`src/rtl/misc_v_pkg.sv`:
```
// Shared encodings for the instruction encoder: opcodes, control-field values,
// instruction field positions, the control bundle type and the session FSM states.
package misc_v_pkg;

  localparam logic [2:0] OP_R    = 3'd0;
  localparam logic [2:0] OP_I    = 3'd1;
  localparam logic [2:0] OP_LW   = 3'd2;
  localparam logic [2:0] OP_SW   = 3'd3;
  localparam logic [2:0] OP_BEQ  = 3'd4;
  localparam logic [2:0] OP_BNE  = 3'd5;
  localparam logic [2:0] OP_JIN  = 3'd6;
  localparam logic [2:0] OP_JOUT = 3'd7;

  localparam logic [2:0] ALUOP_0 = 3'd0;
  localparam logic [2:0] ALUOP_1 = 3'd1;
  localparam logic [2:0] ALUOP_2 = 3'd2;
  localparam logic [2:0] ALUOP_3 = 3'd3;
  localparam logic [2:0] ALUOP_4 = 3'd4;
  localparam logic [2:0] ALUOP_5 = 3'd5;
  localparam logic [2:0] ALUOP_6 = 3'd6;
  localparam logic [2:0] ALUOP_7 = 3'd7;

  localparam logic [1:0] RS_NONE = 2'd0;
  localparam logic [1:0] RS_ALU  = 2'd1;
  localparam logic [1:0] RS_LINK = 2'd2;
  localparam logic [1:0] RS_RSVD = 2'd3;

  localparam int OPC_MSB  = 15;
  localparam int OPC_LSB  = 13;
  localparam int FUNC_MSB = 12;
  localparam int FUNC_LSB = 9;
  localparam int OPND_MSB = 8;
  localparam int OPND_LSB = 0;
  localparam int INSTR_W  = 16;

  typedef struct packed {
    logic       regwrite;
    logic       alusrc;
    logic [2:0] aluop;
    logic       memwrite;
    logic       memread;
    logic [1:0] regstore;
    logic       branch;
    logic       jumpout;
    logic       ne;
    logic [1:0] funclo;
    logic [8:0] operand;
  } ctrl_t;

  typedef enum logic [1:0] {
    ST_IDLE  = 2'd0,
    ST_READY = 2'd1,
    ST_WRITE = 2'd2,
    ST_FULL  = 2'd3
  } state_e;

endpackage

```
`src/rtl/instr_encode_comb.sv`:
```
// Pure combinational inverse of the Control decoder: control bundle -> {legal, word}.
// Rules are prioritised; the first matching rule defines the encoding.
module instr_encode_comb
  import misc_v_pkg::*;
(
  input  ctrl_t               ctrl_i,
  output logic                legal_o,
  output logic [INSTR_W-1:0]  word_o
);

  logic [2:0] opc;
  logic [3:0] func;
  logic [1:0] isel;

  always_comb begin
    opc     = OP_R;
    func    = 4'd0;
    isel    = 2'd0;
    legal_o = 1'b1;
    if (ctrl_i.branch && ctrl_i.jumpout && ctrl_i.aluop == ALUOP_0) begin
      opc = OP_JOUT;
    end else if (ctrl_i.branch && ctrl_i.regstore == RS_LINK && ctrl_i.aluop == ALUOP_0) begin
      opc = OP_JIN;
    end else if (ctrl_i.branch && ctrl_i.aluop == ALUOP_2) begin
      opc = ctrl_i.ne ? OP_BNE : OP_BEQ;
    end else if (ctrl_i.memwrite && !ctrl_i.regwrite && ctrl_i.aluop == ALUOP_1 && !ctrl_i.alusrc) begin
      opc = OP_SW;
    end else if (ctrl_i.memread && ctrl_i.regwrite && ctrl_i.aluop == ALUOP_1 && !ctrl_i.alusrc) begin
      opc = OP_LW;
    end else if (ctrl_i.regwrite && ctrl_i.alusrc && ctrl_i.regstore == RS_ALU &&
                 ctrl_i.aluop >= ALUOP_1 && ctrl_i.aluop <= ALUOP_4) begin
      opc  = OP_R;
      func = {1'b0, ctrl_i.aluop - 3'd1};
    end else if (ctrl_i.regwrite && !ctrl_i.alusrc && ctrl_i.regstore == RS_ALU) begin
      // I-type ALU ops are sparse in ALUOp; squeeze them into a 2-bit selector.
      opc = OP_I;
      case (ctrl_i.aluop)
        ALUOP_1: isel = 2'd0;
        ALUOP_5: isel = 2'd1;
        ALUOP_6: isel = 2'd2;
        ALUOP_7: isel = 2'd3;
        default: legal_o = 1'b0;
      endcase
      func = {isel, ctrl_i.funclo};
    end else begin
      legal_o = 1'b0;
    end
  end

  assign word_o = {opc, func, ctrl_i.operand};

endmodule

```
`src/rtl/instr_encoder.sv`:
```
// Session-based instruction memory loader: encodes control-level requests and
// writes them to auto-incrementing addresses with a held write strobe until ack.
module instr_encoder
  import misc_v_pkg::*;
#(
  parameter int ADDR_W = 8,
  parameter int LIMIT  = 256
) (
  input  logic                CLK,
  input  logic                reset,
  input  logic                start,
  input  logic                stop,
  input  logic [ADDR_W-1:0]   base_addr,
  input  logic                req_valid,
  output logic                req_ready,
  input  logic                req_regwrite,
  input  logic                req_alusrc,
  input  logic [2:0]          req_aluop,
  input  logic                req_memwrite,
  input  logic                req_memread,
  input  logic [1:0]          req_regstore,
  input  logic                req_branch,
  input  logic                req_jumpout,
  input  logic                req_ne,
  input  logic [1:0]          req_funclo,
  input  logic [8:0]          req_operand,
  output logic                imem_we,
  output logic [ADDR_W-1:0]   imem_addr,
  output logic [INSTR_W-1:0]  imem_wdata,
  input  logic                imem_ack,
  output logic                illegal,
  output logic                err,
  output logic                full,
  output logic [ADDR_W:0]     count
);

  localparam logic [ADDR_W:0] LIMIT_C = LIMIT[ADDR_W:0];

  state_e               state_q, state_d;
  logic [ADDR_W-1:0]    addr_q, addr_d;
  logic [INSTR_W-1:0]   wdata_q, wdata_d;
  logic [ADDR_W:0]      count_q, count_d;
  logic [ADDR_W:0]      count_inc;
  logic                 err_q, err_d;
  logic                 illegal_q, illegal_d;
  logic                 stop_seen_q, stop_seen_d;

  ctrl_t                ctrl;
  logic                 enc_legal;
  logic [INSTR_W-1:0]   enc_word;
  logic                 hs;

  assign ctrl = '{regwrite: req_regwrite, alusrc: req_alusrc, aluop: req_aluop,
                  memwrite: req_memwrite, memread: req_memread, regstore: req_regstore,
                  branch: req_branch, jumpout: req_jumpout, ne: req_ne,
                  funclo: req_funclo, operand: req_operand};

  instr_encode_comb u_enc (
    .ctrl_i  (ctrl),
    .legal_o (enc_legal),
    .word_o  (enc_word)
  );

  assign hs        = req_valid && (state_q == ST_READY);
  assign count_inc = count_q + 1'b1;

  always_comb begin
    state_d     = state_q;
    addr_d      = addr_q;
    wdata_d     = wdata_q;
    count_d     = count_q;
    err_d       = err_q;
    illegal_d   = 1'b0;
    stop_seen_d = stop_seen_q;
    case (state_q)
      ST_IDLE: begin
        if (start) begin
          state_d = ST_READY;
          addr_d  = base_addr;
          count_d = '0;
          err_d   = 1'b0;
        end
      end
      ST_READY: begin
        if (hs) begin
          if (enc_legal) begin
            wdata_d     = enc_word;
            state_d     = ST_WRITE;
            stop_seen_d = stop;
          end else begin
            illegal_d = 1'b1;
            err_d     = 1'b1;
            if (stop) state_d = ST_IDLE;
          end
        end else if (stop) begin
          state_d = ST_IDLE;
        end
      end
      ST_WRITE: begin
        // A stop during a write is deferred until the ack retires the word.
        if (stop) stop_seen_d = 1'b1;
        if (imem_ack) begin
          addr_d  = addr_q + 1'b1;
          count_d = count_inc;
          if (count_inc == LIMIT_C)       state_d = ST_FULL;
          else if (stop_seen_q || stop)   state_d = ST_IDLE;
          else                            state_d = ST_READY;
        end
      end
      ST_FULL: begin
        if (start) begin
          state_d = ST_READY;
          addr_d  = base_addr;
          count_d = '0;
          err_d   = 1'b0;
        end else if (stop) begin
          state_d = ST_IDLE;
        end
      end
      default: state_d = ST_IDLE;
    endcase
  end

  always_ff @(posedge CLK or posedge reset) begin
    if (reset) begin
      state_q     <= ST_IDLE;
      addr_q      <= '0;
      wdata_q     <= '0;
      count_q     <= '0;
      err_q       <= 1'b0;
      illegal_q   <= 1'b0;
      stop_seen_q <= 1'b0;
    end else begin
      state_q     <= state_d;
      addr_q      <= addr_d;
      wdata_q     <= wdata_d;
      count_q     <= count_d;
      err_q       <= err_d;
      illegal_q   <= illegal_d;
      stop_seen_q <= stop_seen_d;
    end
  end

  assign req_ready  = (state_q == ST_READY);
  assign imem_we    = (state_q == ST_WRITE);
  assign full       = (state_q == ST_FULL);
  assign imem_addr  = addr_q;
  assign imem_wdata = wdata_q;
  assign count      = count_q;
  assign illegal    = illegal_q;
  assign err        = err_q;

endmodule

```
`config.mk`:
```
export PLATFORM = ihp-sg13g2
export DESIGN_NAME = instr_encoder
export DESIGN_NICKNAME = d
export VERILOG_FILES = /design/src/rtl/misc_v_pkg.sv /design/src/rtl/instr_encode_comb.sv /design/src/rtl/instr_encoder.sv
export SDC_FILE = /design/constraint.sdc
export NUM_CORES = 1
export LEC_CHECK = 0
export ABC_AREA = 0
export BUFFER_PORTS_ARGS = -buffer_cell sg13g2_buf_2
export CAP_MARGIN = 20
export CORE_MARGIN = 18
export CORE_UTILIZATION = 23
export DETAILED_ROUTE_END_ITERATION = 16
export SKIP_CTS_REPAIR_TIMING = 1
export SLEW_MARGIN = 0
export SYNTH_ARGS = -nofsm -noshare
export SYNTH_HDL_FRONTEND = slang
export SYNTH_SLANG_ARGS = --single-unit
```
`constraint.sdc`:
```
create_clock -name CLK -period 1.8 [get_ports CLK]
set_input_delay 0.09 -clock CLK [delete_from_list [all_inputs] [get_ports CLK]]
set_output_delay 0.09 -clock CLK [all_outputs]
set_load 0.1 [all_outputs]
```
`ihp-sg13g2_excerpts/config.mk`:
```
# From ihp-sg13g2/config.mk (excerpt)
# A value set with ?= is a default, which the design's own settings replace.
export DONT_USE_CELLS += \
sg13g2_lgcp_1 \
sg13g2_sighold \
sg13g2_slgcp_1 \
sg13g2_dfrbp_2
export MIN_ROUTING_LAYER    ?= Metal2
export MAX_ROUTING_LAYER    ?= Metal5
```
`ihp-sg13g2_excerpts/tech.lef`:
```
# From ihp-sg13g2/lef/sg13g2_tech.lef (excerpt)
LAYER Metal1
  TYPE ROUTING ;
  DIRECTION HORIZONTAL ;
  PITCH 0.42 ;
  WIDTH 0.16 ;
END Metal1
LAYER Metal2
  TYPE ROUTING ;
  DIRECTION VERTICAL ;
  PITCH 0.48 ;
  WIDTH 0.20 ;
END Metal2
LAYER Metal3
  TYPE ROUTING ;
  DIRECTION HORIZONTAL ;
  PITCH 0.42 ;
  WIDTH 0.20 ;
END Metal3
LAYER Metal4
  TYPE ROUTING ;
  DIRECTION VERTICAL ;
  PITCH 0.48 ;
  WIDTH 0.20 ;
END Metal4
LAYER Metal5
  TYPE ROUTING ;
  DIRECTION HORIZONTAL ;
  PITCH 0.42 ;
  WIDTH 0.20 ;
END Metal5
# From ihp-sg13g2/lef/sg13g2_stdcell.lef (excerpt)
SITE CoreSite
  CLASS CORE ;
  SIZE 0.48 BY 3.78 ;
END CoreSite
```
`ihp-sg13g2_excerpts/setRC.tcl`:
```
# From ihp-sg13g2/setRC.tcl (excerpt)
# kohm/um and pF/um, for estimates until the routed wires are extracted.
set_layer_rc -layer Metal2 -resistance 2.53519E-03 -capacitance 1.69121E-04
set_layer_rc -layer Metal3 -resistance 1.54329E-03 -capacitance 1.82832E-04
set_layer_rc -layer Metal4 -resistance 6.31424E-04 -capacitance 1.66454E-04
set_layer_rc -layer Metal5 -resistance 6.84051E-04 -capacitance 8.57431E-05
set_wire_rc -signal -resistance 2.07259E-03 -capacitance 1.73072E-04
set_wire_rc -clock -resistance 2.48603E-03 -capacitance 1.44812E-04
```
`ihp-sg13g2_excerpts/cells.lib`:
```
/* Parts of the Liberty data used for synthesis and timing (excerpt, values as in the source). It
   holds, for a selection of cell families, the type with the most total area after synthesis of the
   first run. Some cells of the worst setup path after layout of the first run are included. Some of
   that path's arcs have their delay table, with only the index points near the path's slews and
   loads. Of an arc's conditions, only those that set its delay on the path are kept. Further tables
   are examples, with their first few index points only. Other cells, attributes and tables are
   omitted. */
/* ihp-sg13g2/lib/sg13g2_stdcell_typ_1p20V_25C.lib */
library (sg13g2_stdcell_typ_1p20V_25C) {
  delay_model : table_lookup;
  capacitive_load_unit (1,pf);
  leakage_power_unit : "1pW";
  time_unit : "1ns";
  voltage_unit : "1V";
  nom_temperature : 25;
  nom_voltage : 1.2;
  operating_conditions (sg13g2_stdcell_typ_1p20V_25C) {
    process : 1;
    temperature : 25;
    voltage : 1.2;
  }
  lu_table_template (TIMING_DELAY_7x7ds1) {
    variable_1 : input_net_transition;
    variable_2 : total_output_net_capacitance;
  }
  power_lut_template (passive_POWER_7x1ds1) {
    variable_1 : input_transition_time;
  }
  cell (sg13g2_a21oi_2) {
    area : 14.5152;
    pin (Y) {
      direction : "output";
      function : "!((A1*A2)+B1)";
      max_capacitance : 0.6;
      timing () {
        related_pin : "B1";
        timing_sense : negative_unate;
        timing_type : combinational;
        when : "(A1 * !A2)";
        cell_rise (TIMING_DELAY_7x7ds1) {
          index_1 ("0.0966, 0.174");
          index_2 ("0.001, 0.0468, 0.078");
          values ( \
            "0.0660543, 0.212434, 0.303201", \
            "0.0811689, 0.246335, 0.338157" \
          );
        }
      }
    }
    pin (A1) {
      direction : "input";
      capacitance : 0.00581304;
      rise_capacitance : 0.00575811;
      fall_capacitance : 0.00586796;
    }
    pin (A2) {
      direction : "input";
      capacitance : 0.00608028;
      rise_capacitance : 0.00617136;
      fall_capacitance : 0.0059892;
    }
    pin (B1) {
      direction : "input";
      capacitance : 0.00564011;
      rise_capacitance : 0.00578165;
      fall_capacitance : 0.00549856;
    }
  }
  cell (sg13g2_buf_1) {
    area : 7.2576;
    pin (X) {
      direction : "output";
      function : "A";
      max_capacitance : 0.3;
      timing () {
        related_pin : "A";
        timing_sense : positive_unate;
        timing_type : combinational;
        cell_rise (TIMING_DELAY_7x7ds1) {
          index_1 ("0.0966, 0.174, 0.3294, 0.6408");
          index_2 ("0.001, 0.0234, 0.039, 0.0648");
          values ( \
            "0.0829743, 0.149228, 0.192875, 0.26469", \
            "0.103788, 0.170779, 0.214343, 0.286279", \
            "0.132908, 0.202704, 0.246186, 0.317797", \
            "0.172056, 0.249008, 0.292117, 0.363637" \
          );
        }
      }
    }
    pin (A) {
      direction : "input";
      capacitance : 0.00226339;
      rise_capacitance : 0.00229273;
      fall_capacitance : 0.00223405;
    }
  }
  cell (sg13g2_dfrbpq_1) {
    area : 48.9888;
    cell_leakage_power : 510.516;
    pin (Q) {
      direction : "output";
      function : "IQ";
      max_capacitance : 0.3;
    }
    pin (CLK) {
      direction : "input";
      capacitance : 0.00276968;
      rise_capacitance : 0.00296935;
      fall_capacitance : 0.00253673;
      internal_power () {
        rise_power (passive_POWER_7x1ds1) {
          index_1 ("0.0186, 0.0966, 0.174");
          values ( \
            "0.0110468, 0.0106605, 0.0106869" \
          );
        }
      }
    }
    pin (D) {
      direction : "input";
      capacitance : 0.00141962;
      rise_capacitance : 0.00140953;
      fall_capacitance : 0.00142972;
    }
    pin (RESET_B) {
      direction : "input";
      capacitance : 0.00508666;
      rise_capacitance : 0.00509659;
      fall_capacitance : 0.00507838;
    }
    ff (IQ,IQN) {
      clear : "RESET_B'";
      clocked_on : "CLK";
      next_state : "D";
    }
  }
  cell (sg13g2_mux2_1) {
    area : 18.144;
    cell_leakage_power : 246.339;
    pin (X) {
      direction : "output";
      function : "(!S*A0)+(S*A1)";
      max_capacitance : 0.3;
    }
    pin (A0) {
      direction : "input";
      capacitance : 0.00278055;
      rise_capacitance : 0.00282301;
      fall_capacitance : 0.00273808;
    }
    pin (A1) {
      direction : "input";
      capacitance : 0.00288461;
      rise_capacitance : 0.0029269;
      fall_capacitance : 0.00284232;
    }
    pin (S) {
      direction : "input";
      capacitance : 0.00505031;
      rise_capacitance : 0.00509659;
      fall_capacitance : 0.00500403;
    }
  }
  cell (sg13g2_nand2_1) {
    area : 7.2576;
    cell_leakage_power : 81.2456;
    pin (Y) {
      direction : "output";
      function : "!(A*B)";
      max_capacitance : 0.3;
    }
    pin (A) {
      direction : "input";
      capacitance : 0.00288593;
      rise_capacitance : 0.00292764;
      fall_capacitance : 0.00284422;
    }
    pin (B) {
      direction : "input";
      capacitance : 0.00297812;
      rise_capacitance : 0.00309603;
      fall_capacitance : 0.0028602;
    }
  }
  cell (sg13g2_nand2_2) {
    area : 10.8864;
    pin (Y) {
      direction : "output";
      function : "!(A*B)";
      max_capacitance : 0.6;
      timing () {
        related_pin : "B";
        timing_sense : negative_unate;
        timing_type : combinational;
        cell_fall (TIMING_DELAY_7x7ds1) {
          index_1 ("0.174, 0.3294, 0.6408");
          index_2 ("0.001, 0.0468, 0.078");
          values ( \
            "0.0707263, 0.201703, 0.271956", \
            "0.0874377, 0.253501, 0.332187", \
            "0.109149, 0.33448, 0.431088" \
          );
        }
      }
    }
    pin (A) {
      direction : "input";
      capacitance : 0.00559162;
      rise_capacitance : 0.00568422;
      fall_capacitance : 0.00549903;
    }
    pin (B) {
      direction : "input";
      capacitance : 0.00571313;
      rise_capacitance : 0.00595231;
      fall_capacitance : 0.00547395;
    }
  }
  cell (sg13g2_nor2_1) {
    area : 7.2576;
    cell_leakage_power : 82.9235;
    pin (Y) {
      direction : "output";
      function : "!(A+B)";
      max_capacitance : 0.3;
    }
    pin (A) {
      direction : "input";
      capacitance : 0.00304068;
      rise_capacitance : 0.00301218;
      fall_capacitance : 0.00306918;
    }
    pin (B) {
      direction : "input";
      capacitance : 0.00291906;
      rise_capacitance : 0.00299277;
      fall_capacitance : 0.00284534;
    }
  }
  cell (sg13g2_nor2b_1) {
    area : 9.072;
    pin (Y) {
      direction : "output";
      function : "!(A+!B_N)";
      max_capacitance : 0.3;
      timing () {
        related_pin : "B_N";
        timing_sense : positive_unate;
        timing_type : combinational;
        cell_rise (TIMING_DELAY_7x7ds1) {
          index_1 ("0.0186, 0.0966, 0.174");
          index_2 ("0.001, 0.0234");
          values ( \
            "0.0718906, 0.203199", \
            "0.105429, 0.236985", \
            "0.126989, 0.258726" \
          );
        }
      }
    }
    pin (A) {
      direction : "input";
      capacitance : 0.00292348;
      rise_capacitance : 0.00299738;
      fall_capacitance : 0.00284958;
    }
    pin (B_N) {
      direction : "input";
      capacitance : 0.00226593;
      rise_capacitance : 0.00229613;
      fall_capacitance : 0.00223574;
    }
  }
  cell (sg13g2_o21ai_1) {
    area : 9.072;
    cell_leakage_power : 126.64;
    pin (Y) {
      direction : "output";
      function : "!((A1+A2)*B1)";
      max_capacitance : 0.3;
      timing () {
        related_pin : "B1";
        timing_sense : negative_unate;
        timing_type : combinational;
        when : "(!A1 * A2)";
        cell_rise (TIMING_DELAY_7x7ds1) {
          index_1 ("0.0186, 0.0966, 0.174");
          index_2 ("0.001, 0.0234");
          values ( \
            "0.0262113, 0.103863", \
            "0.049992, 0.147256", \
            "0.0625123, 0.18345" \
          );
        }
      }
    }
    pin (A1) {
      direction : "input";
      capacitance : 0.00337155;
      rise_capacitance : 0.00346418;
      fall_capacitance : 0.00327892;
    }
    pin (A2) {
      direction : "input";
      capacitance : 0.0033406;
      rise_capacitance : 0.00352754;
      fall_capacitance : 0.00315366;
    }
    pin (B1) {
      direction : "input";
      capacitance : 0.00320963;
      rise_capacitance : 0.00329962;
      fall_capacitance : 0.00311964;
    }
  }
}
```
The excerpt's cells in the synthesized netlist of the first run
{"cell": "dfrbpq_1", "count": 38, "total_area_um2": 1861.6}
{"cell": "mux2_1", "count": 16, "total_area_um2": 290.3}
{"cell": "o21ai_1", "count": 27, "total_area_um2": 244.9}
{"cell": "nand2_1", "count": 19, "total_area_um2": 137.9}
{"cell": "nor2_1", "count": 16, "total_area_um2": 116.1}
{"cell": "nor2b_1", "count": 5, "total_area_um2": 45.4}
{"cell": "nand2_2", "count": 3, "total_area_um2": 32.7}
{"cell": "a21oi_2", "count": 1, "total_area_um2": 14.5}
{"cell": "buf_1", "count": 1, "total_area_um2": 7.3}
{"cell": "types not in the excerpt (26)", "count": 100, "total_area_um2": 1061.1}
{"cell": "all cells", "count": 226, "total_area_um2": 3811.8}

Slew, load and delay along the final worst setup path of the first run
Extracted parasitics: loads include the wires, and delays are computed at the effective capacitance, not at the whole load.
{"block": "layout_launch", "path_kind": "register to register", "launch_clock_arrival_ns": 0.2288}
{"cell": "dfrbpq_1", "arc": "CLK -> Q", "edge_in_out": "rise -> rise", "wire_delay_in_ns": 0.0000, "input_slew_ns": 0.0446, "fanout": 6, "output_load_pF": 0.0240, "arc_delay_ns": 0.2358, "out_arrival_ns": 0.4645}
{"cell": "nor2b_1", "arc": "B_N -> Y", "edge_in_out": "rise -> rise", "wire_delay_in_ns": 0.0002, "input_slew_ns": 0.1033, "fanout": 3, "output_load_pF": 0.0208, "arc_delay_ns": 0.2237, "out_arrival_ns": 0.6884}
{"cell": "nand2_2", "arc": "B -> Y", "edge_in_out": "rise -> fall", "wire_delay_in_ns": 0.0002, "input_slew_ns": 0.1896, "fanout": 6, "output_load_pF": 0.0341, "arc_delay_ns": 0.1688, "out_arrival_ns": 0.8575}
{"cell": "a21oi_2", "arc": "B1 -> Y", "edge_in_out": "fall -> rise", "wire_delay_in_ns": 0.0011, "input_slew_ns": 0.1315, "fanout": 4, "output_load_pF": 0.0190, "arc_delay_ns": 0.1337, "out_arrival_ns": 0.9923}
{"cell": "buf_1", "arc": "A -> X", "edge_in_out": "rise -> rise", "wire_delay_in_ns": 0.0002, "input_slew_ns": 0.1140, "fanout": 7, "output_load_pF": 0.0433, "arc_delay_ns": 0.2091, "out_arrival_ns": 1.2016}
{"cell": "buf_1", "arc": "A -> X", "edge_in_out": "rise -> rise", "wire_delay_in_ns": 0.0011, "input_slew_ns": 0.1813, "fanout": 4, "output_load_pF": 0.0149, "arc_delay_ns": 0.1467, "out_arrival_ns": 1.3493}
{"cell": "o21ai_1", "arc": "A1 -> Y", "edge_in_out": "rise -> fall", "wire_delay_in_ns": 0.0001, "input_slew_ns": 0.0714, "fanout": 1, "output_load_pF": 0.0040, "arc_delay_ns": 0.0782, "out_arrival_ns": 1.4276}
{"cell": "o21ai_1", "arc": "B1 -> Y", "edge_in_out": "fall -> rise", "wire_delay_in_ns": 0.0000, "input_slew_ns": 0.0478, "fanout": 1, "output_load_pF": 0.0027, "arc_delay_ns": 0.0415, "out_arrival_ns": 1.4691}
{"block": "layout_path_end", "arrival_ns": 1.4692, "t_required_ns": 1.9042, "setup_slack_ns": 0.4350}

==> impl_metrics.csv, run 1 <==
group,metric,value,unit
die,tap_cells,0,
clocking,cts_buffers,9,
global_route,antenna_found_initial,0,
power,leakagePower,0.726,uW
cells_and_area,diodes,0,
synth,synth_warnings,1,
setup_path,crit_arrival,1.47,ns
sta,tns,0,ns
place,gp_congestion,0.519,
hold_path,hold_path.startpoint,"req_operand[3]",
power,power.density,771,nW/um^2
power,internal_power,2040,uW
place,pre_cts_ws,0.342,ns
sta,worst_pin_slew,0.237,ns
synth,syn-num-nets,263,
cells_and_area,drive_above_1_share,0.299,
clocking,cts-root-buf,"buf_4",
sta,final.setup.worst_slack,0.435,ns
place,placed_area,4490,um^2
synth,synth_top_area_share,0.488,
setup_path,path_class,"register to register",
place,numPortBuffers,74,
clocking,cts_tree,"done",
die,die_y,165,um
setup_path,critPathMaxFanout,7,
power,swShare,0.428,
sta,grt_setup_unrepaired,"false",
drt,drt.antenna.violating_nets,0,
synth,ys_seq_elements,38,
cells_and_area,stdcell_area,4630,um^2
global_route,overflow,0,
global_route,grt_pass1_wl,13.1,mm
sta,fanout_violations,0,
die,start_util,0.238,
clocking,ctsLongestPathBuffers,2,
sta,clock.fmax,733,MHz
synth,avgSynthCellArea,16.9,um^2
sta,layout_min_cycle_time,1.36,ns
sta,timing.final.crit_share,0.758,
synth,ys.flop_type,"dfrbpq_1",
place,dp_hpwl,7.04,mm
synth,synth.distinct_cells,35,
global_route,grt_pass1_vias,1958,
global_route,grt_usage,0.0445,
power,p_switching,1530,uW
setup_path,end_kind,"register",
hold_path,hp-class,"primary input to register",
synth,netlist_instances,226,
die,core_region_area,16000,um^2
synth,synth_commonest_cells,"dfrbpq_1 (38), o21ai_1 (27), nand2_1 (19)",
cells_and_area,fin_cells,321,
drt,metal4_length,139,um
power,power_frac_clock,0.110,
synth,ys_seq_area_frac,0.488,
power,vdd_drop_max,4.55,mV
setup_path,cp.required,1.90,ns
drt,dr.pass1.iters,4,
clocking,clkSinkCount,38,
synth,synth_most_common_cell,"dfrbpq_1",
die,rows,33,
power,p_seq_frac,0.458,
clocking,cts.htree.levels,3,
sta,setup_violations,0,
drt,wl_metal2,4.57,mm
drt,num_vias,1884,
drt,wl_per_cell,27.2,um
clocking,cts.reportedPaths.clkPinSlew,0.04,ns
clocking,clkLatencyLatePin,0.23,ns
die,io_pins,75,
drt,drc,0,
cells_and_area,final_util,0.290,
cells_and_area,synthToLayoutAreaGrowth,21.4,%
setup_path,crit_start,"state_q[0]$_DFFE_PP0P_",
die,dieArea,27100,um^2
synth,synth_top_area_cell,"dfrbpq_1",
status,status,"finished clean",
power,combinationalPowerShare,0.432,
sta,clock_skew,0.00481,ns
sta,slew_headroom,0.905,
drt,initialDrtViolationCount,134,
drt,wl_metal3,4.02,mm
cells_and_area,final_nets,358,
die,die_x,165,um
sta,maxSlewViolCount,0,
drt,viasPerCell,5.87,
synth,netlist_area,3810,um^2
drt,finalWirelength,8.73,mm
setup_path,cp-start-kind,"register",
global_route,grt_max_degree,9,
run,drv_cap,0,
sta,finalHoldViolCount,0,
setup_path,rr_startpoint,"state_q[0]$_DFFE_PP0P_",
place,dpl.cell_count,310,
synth,yosys-top-cells-area,"dfrbpq_1 (49%), mux2_1 (7.6%), o21ai_1 (6.4%)",
-- cell families (layout without fill, tap and decap cells) --
| group | after synthesis | after routing | synth area share |
|---|---|---|---|
| buffers and inverters | 24 | 119 | 0.0600 |
| XOR/XNOR | 4 | 4 | 0.0152 |
| AO/OA/AOI/OAI | 54 | 54 | 0.144 |
| multiplexers | 16 | 16 | 0.0762 |
| AND/OR/NAND/NOR | 90 | 90 | 0.216 |
| flip-flops | 38 | 38 | 0.488 |
-- through the flow --
stage	hold WS [ns]	power, uW
floorplan	0.191	2860
global route	0.0187	3740
detailed placement	0.281	3210
CTS	0.0342	3610
finish	0.0480	3570
global placement	0.280	3200
-- placed cells by master (no fill, tap or decap), types with 7 or more instances in the layout --
cell type	synthesis	final
buf_2	2	74
dfrbpq_1	38	38
o21ai_1	27	27
nand2_1	19	19
buf_1	1	17
inv_1	14	16
nor2_1	16	16
mux2_1	16	16
nand3_1	10	10
a21oi_1	9	9
buf_4	0	9
nor3_1	8	8
a22oi_1	8	8
nand2b_1	7	7
-- area by class of cell --
class	instances	area, um^2
timing repair buffer	91	795
inverter	17	109
sequential	38	1860
clock inverter	2	10.9
clock buffer	9	131
multi-input combinational	164	1720
fill	1110	11400
-- registers in the layout, indices dropped and copies added, names as in the netlist --
register     flops
imem_addr        8
imem_wdata      16
err              1
stop_seen_q      1
illegal          1
state_q          2
count            9
-- path summary, 6_finish.rpt --
path | slack, ns | to | cells past startpoint
worst max-delay path | 0.44 | stop_seen_q$_DFFE_PP0P_ | 7
worst min-delay path | 0.05 | imem_wdata[3]$_DFFE_PP0P_ | 2
worst max register to register | 0.44 | stop_seen_q$_DFFE_PP0P_ | 7
worst min register to register | 0.29 | err$_DFFE_PP0P_ | 2
max in group asynchronous | 1.12 | imem_wdata[10]$_DFFE_PP0P_ | 4
min in group asynchronous | 0.19 | stop_seen_q$_DFFE_PP0P_ | 2
-- power groups by stage --
stage / Combinational [uW] / Sequential, uW / Clock, uW
finish: 1540 / 1640 / 393
CTS: 1560 / 1640 / 413
floorplan: 394 / 2470 / 0
detailed placement: 1560 / 1650 / 0
global route: 1620 / 1670 / 448
global placement: 1550 / 1650 / 0
-- routing by layer --
metal | GRT usage | part of all wire | vias up
Metal3 | 0.0734 | 0.46 | 29
Metal2 | 0.108 | 0.52 | 838
Metal1 | - | - | 1017
Metal4 | 0 | 0.016 | 0
Metal5 | 0 | 0 | -
-- worst max-delay path, stage by stage, from the launching register on --
cell and delay (ns):
dfrbpq_1 0.24, nor2b_1 0.22, nand2_2 0.17, a21oi_2 0.13, buf_1 0.21, buf_1 0.15, o21ai_1 0.08, o21ai_1 0.04
No activity file was read; power rests on OpenSTA's default activity.
==> inputs of run 2 (changes only) <==
- ABC_AREA: 0 -> 1
- clock period: 1.8 -> 1.3 ns (I/O delays scaled with it)
==> run 2 against run 1 <==
  * Critical path depth unchanged
  * First-iteration DRC count down 39%
  * Global-route usage down 0.079 points
  * Worst hold slack worse by 0.026 ns
  * Routed wire length down 3.7%
  * Combinational power up 37%
  * Die area down 4.3%
  * Highest routed layer unchanged
  * Largest cell class unchanged
==> impl_metrics.csv, run 2 <==
group,metric,value,unit
cells_and_area,diodes,0,
global_route,grt_pass1_wl,12.4,mm
power,power_frac_clock,0.118,
drt,drt.antenna.violating_nets,0,
synth,synth_commonest_cells,"dfrbpq_1 (38), nand2_1 (31), inv_1 (24)",
synth,syn-num-nets,263,
setup_path,rr_startpoint,"state_q[1]$_DFFE_PP0P_",
drt,dr.pass1.iters,4,
sta,clock_skew,0.00864,ns
clocking,cts.reportedPaths.clkPinSlew,0.05,ns
global_route,overflow,0,
sta,clock.fmax,863,MHz
synth,ys_seq_elements,38,
sta,slew_headroom,0.907,
setup_path,cp-start-kind,"register",
place,dp_hpwl,6.82,mm
synth,synth_most_common_cell,"dfrbpq_1",
drt,metal4_length,118,um
run,drv_cap,0,
setup_path,crit_start,"state_q[1]$_DFFE_PP0P_",
cells_and_area,largest_reg_flops,16,
global_route,grt_max_degree,9,
global_route,grt_pass1_vias,1875,
die,start_util,0.239,
power,internal_power,2860,uW
clocking,cts_buffers,9,
die,core_region_area,15100,um^2
setup_path,endpoint,"count[2]$_DFFE_PP0P_",
setup_path,critPathMaxFanout,7,
power,swShare,0.427,
setup_path,end_kind,"register",
sta,maxSlewViolCount,0,
synth,netlist_instances,226,
setup_path,path_class,"register to register",
power,leakagePower,0.679,uW
synth,ys_seq_area_frac,0.517,
cells_and_area,final_nets,364,
clocking,cts_tree,"done",
synth,synth_top_area_cell,"dfrbpq_1",
drt,wl_metal2,4.23,mm
sta,fanout_violations,0,
sta,grt_setup_unrepaired,"false",
setup_path,cp.required,1.39,ns
die,die_y,161,um
power,combinationalPowerShare,0.423,
place,gp_congestion,0.541,
cells_and_area,drive_above_1_share,0.334,
status,status,"finished clean",
sta,layout_min_cycle_time,1.16,ns
drt,wl_per_cell,25.3,um
drt,num_vias,1840,
setup_path,slowest_delay,0.27,ns
sta,timing.final.crit_share,0.892,
clocking,clkLatencyLatePin,0.23,ns
synth,synth_warnings,1,
place,numPortBuffers,74,
setup_path,worst-path-stages,7,
power,p_seq_frac,0.458,
sta,finalHoldViolCount,0,
drt,drc,0,
sta,setup_violations,0,
cells_and_area,fillers,1026,
drt,finalWirelength,8.41,mm
synth,synth.distinct_cells,25,
hold_path,hp-class,"primary input to register",
global_route,antenna_found_initial,0,
sta,tns,0,ns
setup_path,rrSetupSlack,0.14,ns
global_route,grt_usage,0.0437,
die,io_pins,75,
die,dieArea,26000,um^2
setup_path,cpMostUsedCell,"nand2_2",
die,die_x,161,um
cells_and_area,multiInputGateArea,1490,um^2
setup_path,critPathTopFamily,"buffers and inverters",
clocking,cts.htree.levels,3,
drt,initialDrtViolationCount,82,
cells_and_area,layout_common_cells,"buf_2 (74), dfrbpq_1 (33), nand2_1 (31)",
place,pre_cts_ws,0.110,ns
clocking,cts-root-buf,"buf_4",
cells_and_area,synthToLayoutAreaGrowth,26.9,%
setup_path,crit_arrival,1.25,ns
synth,avgSynthCellArea,15.9,um^2
setup_path,reg2regPathDepth,7,
cells_and_area,final_common_cell,"buf_2",
die,rows,32,
drt,viasPerCell,5.54,
die,tap_cells,0,
synth,ys.flop_type,"dfrbpq_1",
power,power.density,1090,nW/um^2
setup_path,cp_cell_sequence,"nand2_2 -> inv_2 -> nand2_2 -> buf_1 -> inv_1 -> nand4_1 -> o21ai_1",
synth,yosys-top-cells-area,"dfrbpq_1 (52%), nand2_1 (6.2%), o21ai_1 (4.8%)",
synth,synth_top_area_share,0.517,
cells_and_area,ff_latch_area,1870,um^2
sta,worst_pin_slew,0.233,ns
clocking,ctsLongestPathBuffers,2,
power,vdd_drop_max,15.5,mV
drt,wl_metal3,4.06,mm
sta,final.setup.worst_slack,0.141,ns
synth,netlist_area,3600,um^2
setup_path,critPathBufInv,3,
setup_path,r2r_end,"count[2]$_DFFE_PP0P_",
clocking,clkSinkCount,38,
setup_path,crit_path_top_delay_cell,"dfrbpq_1",
power,p_switching,2130,uW
==> run 2: cell families (layout without fill, tap and decap cells) <==
family,count (synthesis),count (layout),synth area share
compound gates,45,45,0.119
xor+xnor,1,1,0.00403
buf+inv,32,138,0.0705
flops,38,38,0.517
mux,9,9,0.0453
simple gates,101,101,0.244
==> run 2: area by class of cell <==
class	instances	share of cell area
flip-flops and latches	38	0.409
multi-input cells	156	0.326
repair buffers	93	0.189
inverters	29	0.0373
clock buffers	14	0.0365
clock inverters	2	0.00238
==> run 2: routing by layer <==
layer	global-route usage	part of all wire	vias up
Metal5	0	0	-
Metal4	0	0.014	0
Metal3	0.0772	0.48	35
Metal2	0.100	0.50	816
Metal1	-	-	989
==> run 2: how the worst min path moves through the flow <==
| stage | startpoint | end | slack (ns) | depth (start not counted) |
|---|---|---|---|---|
| floorplan | base_addr[0] | imem_addr[0]$_DFFE_PP0P_ | 0.17 | 2 |
| global placement | req_operand[3] | imem_wdata[3]$_DFFE_PP0P_ | 0.26 | 2 |
| detailed placement | req_operand[1] | imem_wdata[1]$_DFFE_PP0P_ | 0.26 | 2 |
| CTS | req_operand[3] | imem_wdata[3]$_DFFE_PP0P_ | 0.005 | 2 |
| global route | req_operand[0] | imem_wdata[0]$_DFFE_PP0P_ | 0.002 | 2 |
| finish | req_operand[4] | imem_wdata[4]$_DFFE_PP0P_ | 0.02 | 2 |
==> run 2: metrics by stage <==
stage	instances	instance area [um^2]	power [uW]	hold slack, ns	utilization
finish	332	4570	4990	0.0222	0.303
global route	332	4570	5210	0.00187	0.303
CTS	326	4480	5030	0.00496	0.297
detailed placement	310	4300	4420	0.259	0.285
global placement	310	4300	4400	0.257	0.285
floorplan	226	3620	3950	0.173	-
==> run 2: worst reg2reg max path, stage delays in order (launching register included) <==
cell and delay [ns]:
dfrbpq_1 0.27, nand2_2 0.13, inv_2 0.09, nand2_2 0.06
buf_1 0.15, inv_1 0.13, nand4_1 0.13, o21ai_1 0.06
==> run 2: power by group through the flow <==
stage	sequential (uW)	clock [uW]	combinational, uW
4_1_cts	2290	619	2120
6_report	2290	591	2110
3_5_place_dp	2310	0	2110
2_1_floorplan	3420	0	522
5_1_grt	2330	667	2220
3_3_place_gp	2300	0	2100
==> inputs of run 3 (changes only) <==
- CORE_UTILIZATION: 23 -> 51
- PLACE_DENSITY: not set -> 0.81
==> run 3 against run 2 <==
  * Clock skew fell by 0.0016 ns
  * Total power decreased by 0.81%
  * Clock power shrank 3.9%
  * Largest cell class unchanged
  * Largest power group unchanged
  * Highest routed layer unchanged
==> impl_metrics.csv, run 3 (synthesized netlist as in run 2, its figures left out) <==
group,metric,value,unit
clocking,clkSinkCount,38,
clocking,cts.reportedPaths.clkPinSlew,0.04,ns
setup_path,critPathMaxFanout,5,
die,core_region_area,6630,um^2
drt,num_vias,1791,
cells_and_area,multiInputGateArea,1490,um^2
die,io_pins,75,
setup_path,end_kind,"register",
drt,drc,0,
hold_path,min_delay_path_depth,2,
place,placed_area,4320,um^2
place,gp_congestion,0.501,
power,combinationalPowerShare,0.424,
sta,worst_pin_slew,0.240,ns
clocking,cts.htree.levels,3,
sta,layout_min_cycle_time,1.13,ns
cells_and_area,final_nets,362,
drt,viasPerCell,5.43,
setup_path,crit_arrival,1.24,ns
setup_path,worst-path-stages,9,
hold_path,hp-class,"primary input to register",
place,numPortBuffers,74,
power,p_seq_frac,0.461,
sta,maxSlewViolCount,0,
setup_path,cp.required,1.41,ns
clocking,ctsLongestPathBuffers,2,
setup_path,cp_cell_sequence,"nand2_1 -> nor2_2 -> nand2_1 -> nor2_2 -> nand2_1 -> nor2_1 -> a21oi_1 -> o21ai_1 -> nand2_1",
power,vdd_drop_max,16.3,mV
setup_path,path_class,"register to register",
clocking,cts_tree,"done",
sta,fanout_violations,0,
sta,finalHoldViolCount,0,
drt,initialDrtViolationCount,115,
cells_and_area,largest_reg_flops,16,
setup_path,reg2regPathDepth,9,
power,swShare,0.423,
setup_path,slowest_delay,0.21,ns
setup_path,cp-start-kind,"register",
die,tap_cells,0,
power,power_frac_clock,0.115,
drt,finalWirelength,7.44,mm
setup_path,critPathTopFamily,"simple AND/OR/NAND/NOR gates",
cells_and_area,layout_common_cells,"buf_2 (77), dfrbpq_1 (33), nand2_1 (31)",
power,leakagePower,0.156,uW
sta,clock.fmax,887,MHz
setup_path,crit_path_top_delay_cell,"dfrbpq_2",
status,status,"finished clean",
clocking,cts_buffers,9,
clocking,clkLatencyLatePin,0.22,ns
die,die_y,120,um
sta,setup_violations,0,
sta,clock_skew,0.00706,ns
power,power.total,4950,uW
die,start_util,0.544,
sta,grt_setup_unrepaired,"false",
drt,wl_per_cell,22.5,um
die,rows,21,
cells_and_area,diodes,0,
place,dp_hpwl,6.07,mm
drt,drt.antenna.violating_nets,0,
run,drv_cap,0,
sta,slew_headroom,0.904,
sta,whs,0.0328,ns
sta,final.setup.worst_slack,0.173,ns
cells_and_area,ff_latch_area,1870,um^2
global_route,grt_max_degree,9,
global_route,grt_pass1_vias,1836,
global_route,antenna_found_initial,0,
setup_path,cpMostUsedCell,"nand2_1",
power,power.density,1090,nW/um^2
power,internal_power,2860,uW
sta,timing.final.crit_share,0.867,
cells_and_area,synthToLayoutAreaGrowth,25.7,%
cells_and_area,stdcell_area,4530,um^2
die,die_x,120,um
cells_and_area,drive_above_1_share,0.345,
cells_and_area,fillers,338,
place,pre_cts_ws,0.188,ns
setup_path,rrSetupSlack,0.17,ns
global_route,grt_pass1_wl,11.4,mm
clocking,cts-root-buf,"buf_4",
sta,tns,0,ns
setup_path,critPathBufInv,0,
cells_and_area,final_common_cell,"buf_2",
power,p_switching,2090,uW
die,dieArea,14400,um^2
drt,dr.pass1.iters,4,
global_route,grt_usage,0.0733,
global_route,overflow,0,
## run 3: per-layer routing
layer   share of wire  GRT usage  wire length (um)
Metal5              0          0                 0
Metal4          0.025   0.000663               186
Metal3           0.41      0.110              3020
Metal2           0.57      0.193              4230
## run 3: final timing paths
| kind | start | end |
|---|---|---|
| hold reg to reg | imem_wdata[13]$_DFFE_PP0P_ | imem_wdata[13]$_DFFE_PP0P_ |
| max in group asynchronous | reset | state_q[0]$_DFFE_PP0P_ |
| min in group asynchronous | reset | imem_wdata[7]$_DFFE_PP0P_ |
| setup reg to reg | imem_addr[0]$_DFFE_PP0P_ | imem_addr[7]$_DFFE_PP0P_ |
| setup / recovery | imem_addr[0]$_DFFE_PP0P_ | imem_addr[7]$_DFFE_PP0P_ |
| hold / removal | req_operand[2] | imem_wdata[2]$_DFFE_PP0P_ |
## run 3: worst register-to-register path: stages (launching register included)
cell and delay, ns:
dfrbpq_2 0.21, nand2_1 0.11, nor2_2 0.12, nand2_1 0.08, nor2_2 0.10, nand2_1 0.11
nor2_1 0.11, a21oi_1 0.08, o21ai_1 0.05, nand2_1 0.05
## run 3: power groups by stage
stage | clock network [uW] | logic (uW) | registers, uW
finish | 568 | 2100 | 2280
global route | 639 | 2200 | 2320
CTS | 580 | 2110 | 2290
detailed placement | 0 | 2100 | 2310
global placement | 0 | 2080 | 2300
floorplan | 0 | 522 | 3420
## run 3: stage by stage
step / utilization / std cells
floorplan: - / 226
global placement: 0.651 / 312
detailed placement: 0.651 / 312
CTS: 0.678 / 328
global route: 0.683 / 330
finish: 0.683 / 330
## run 3: layout make-up
cell class	instances	share of cell area
multi-input cells	156	0.329
clock inverters	2	0.00240
flip-flops and latches	38	0.413
repair buffers	91	0.181
clock buffers	14	0.0369
inverters	29	0.0377
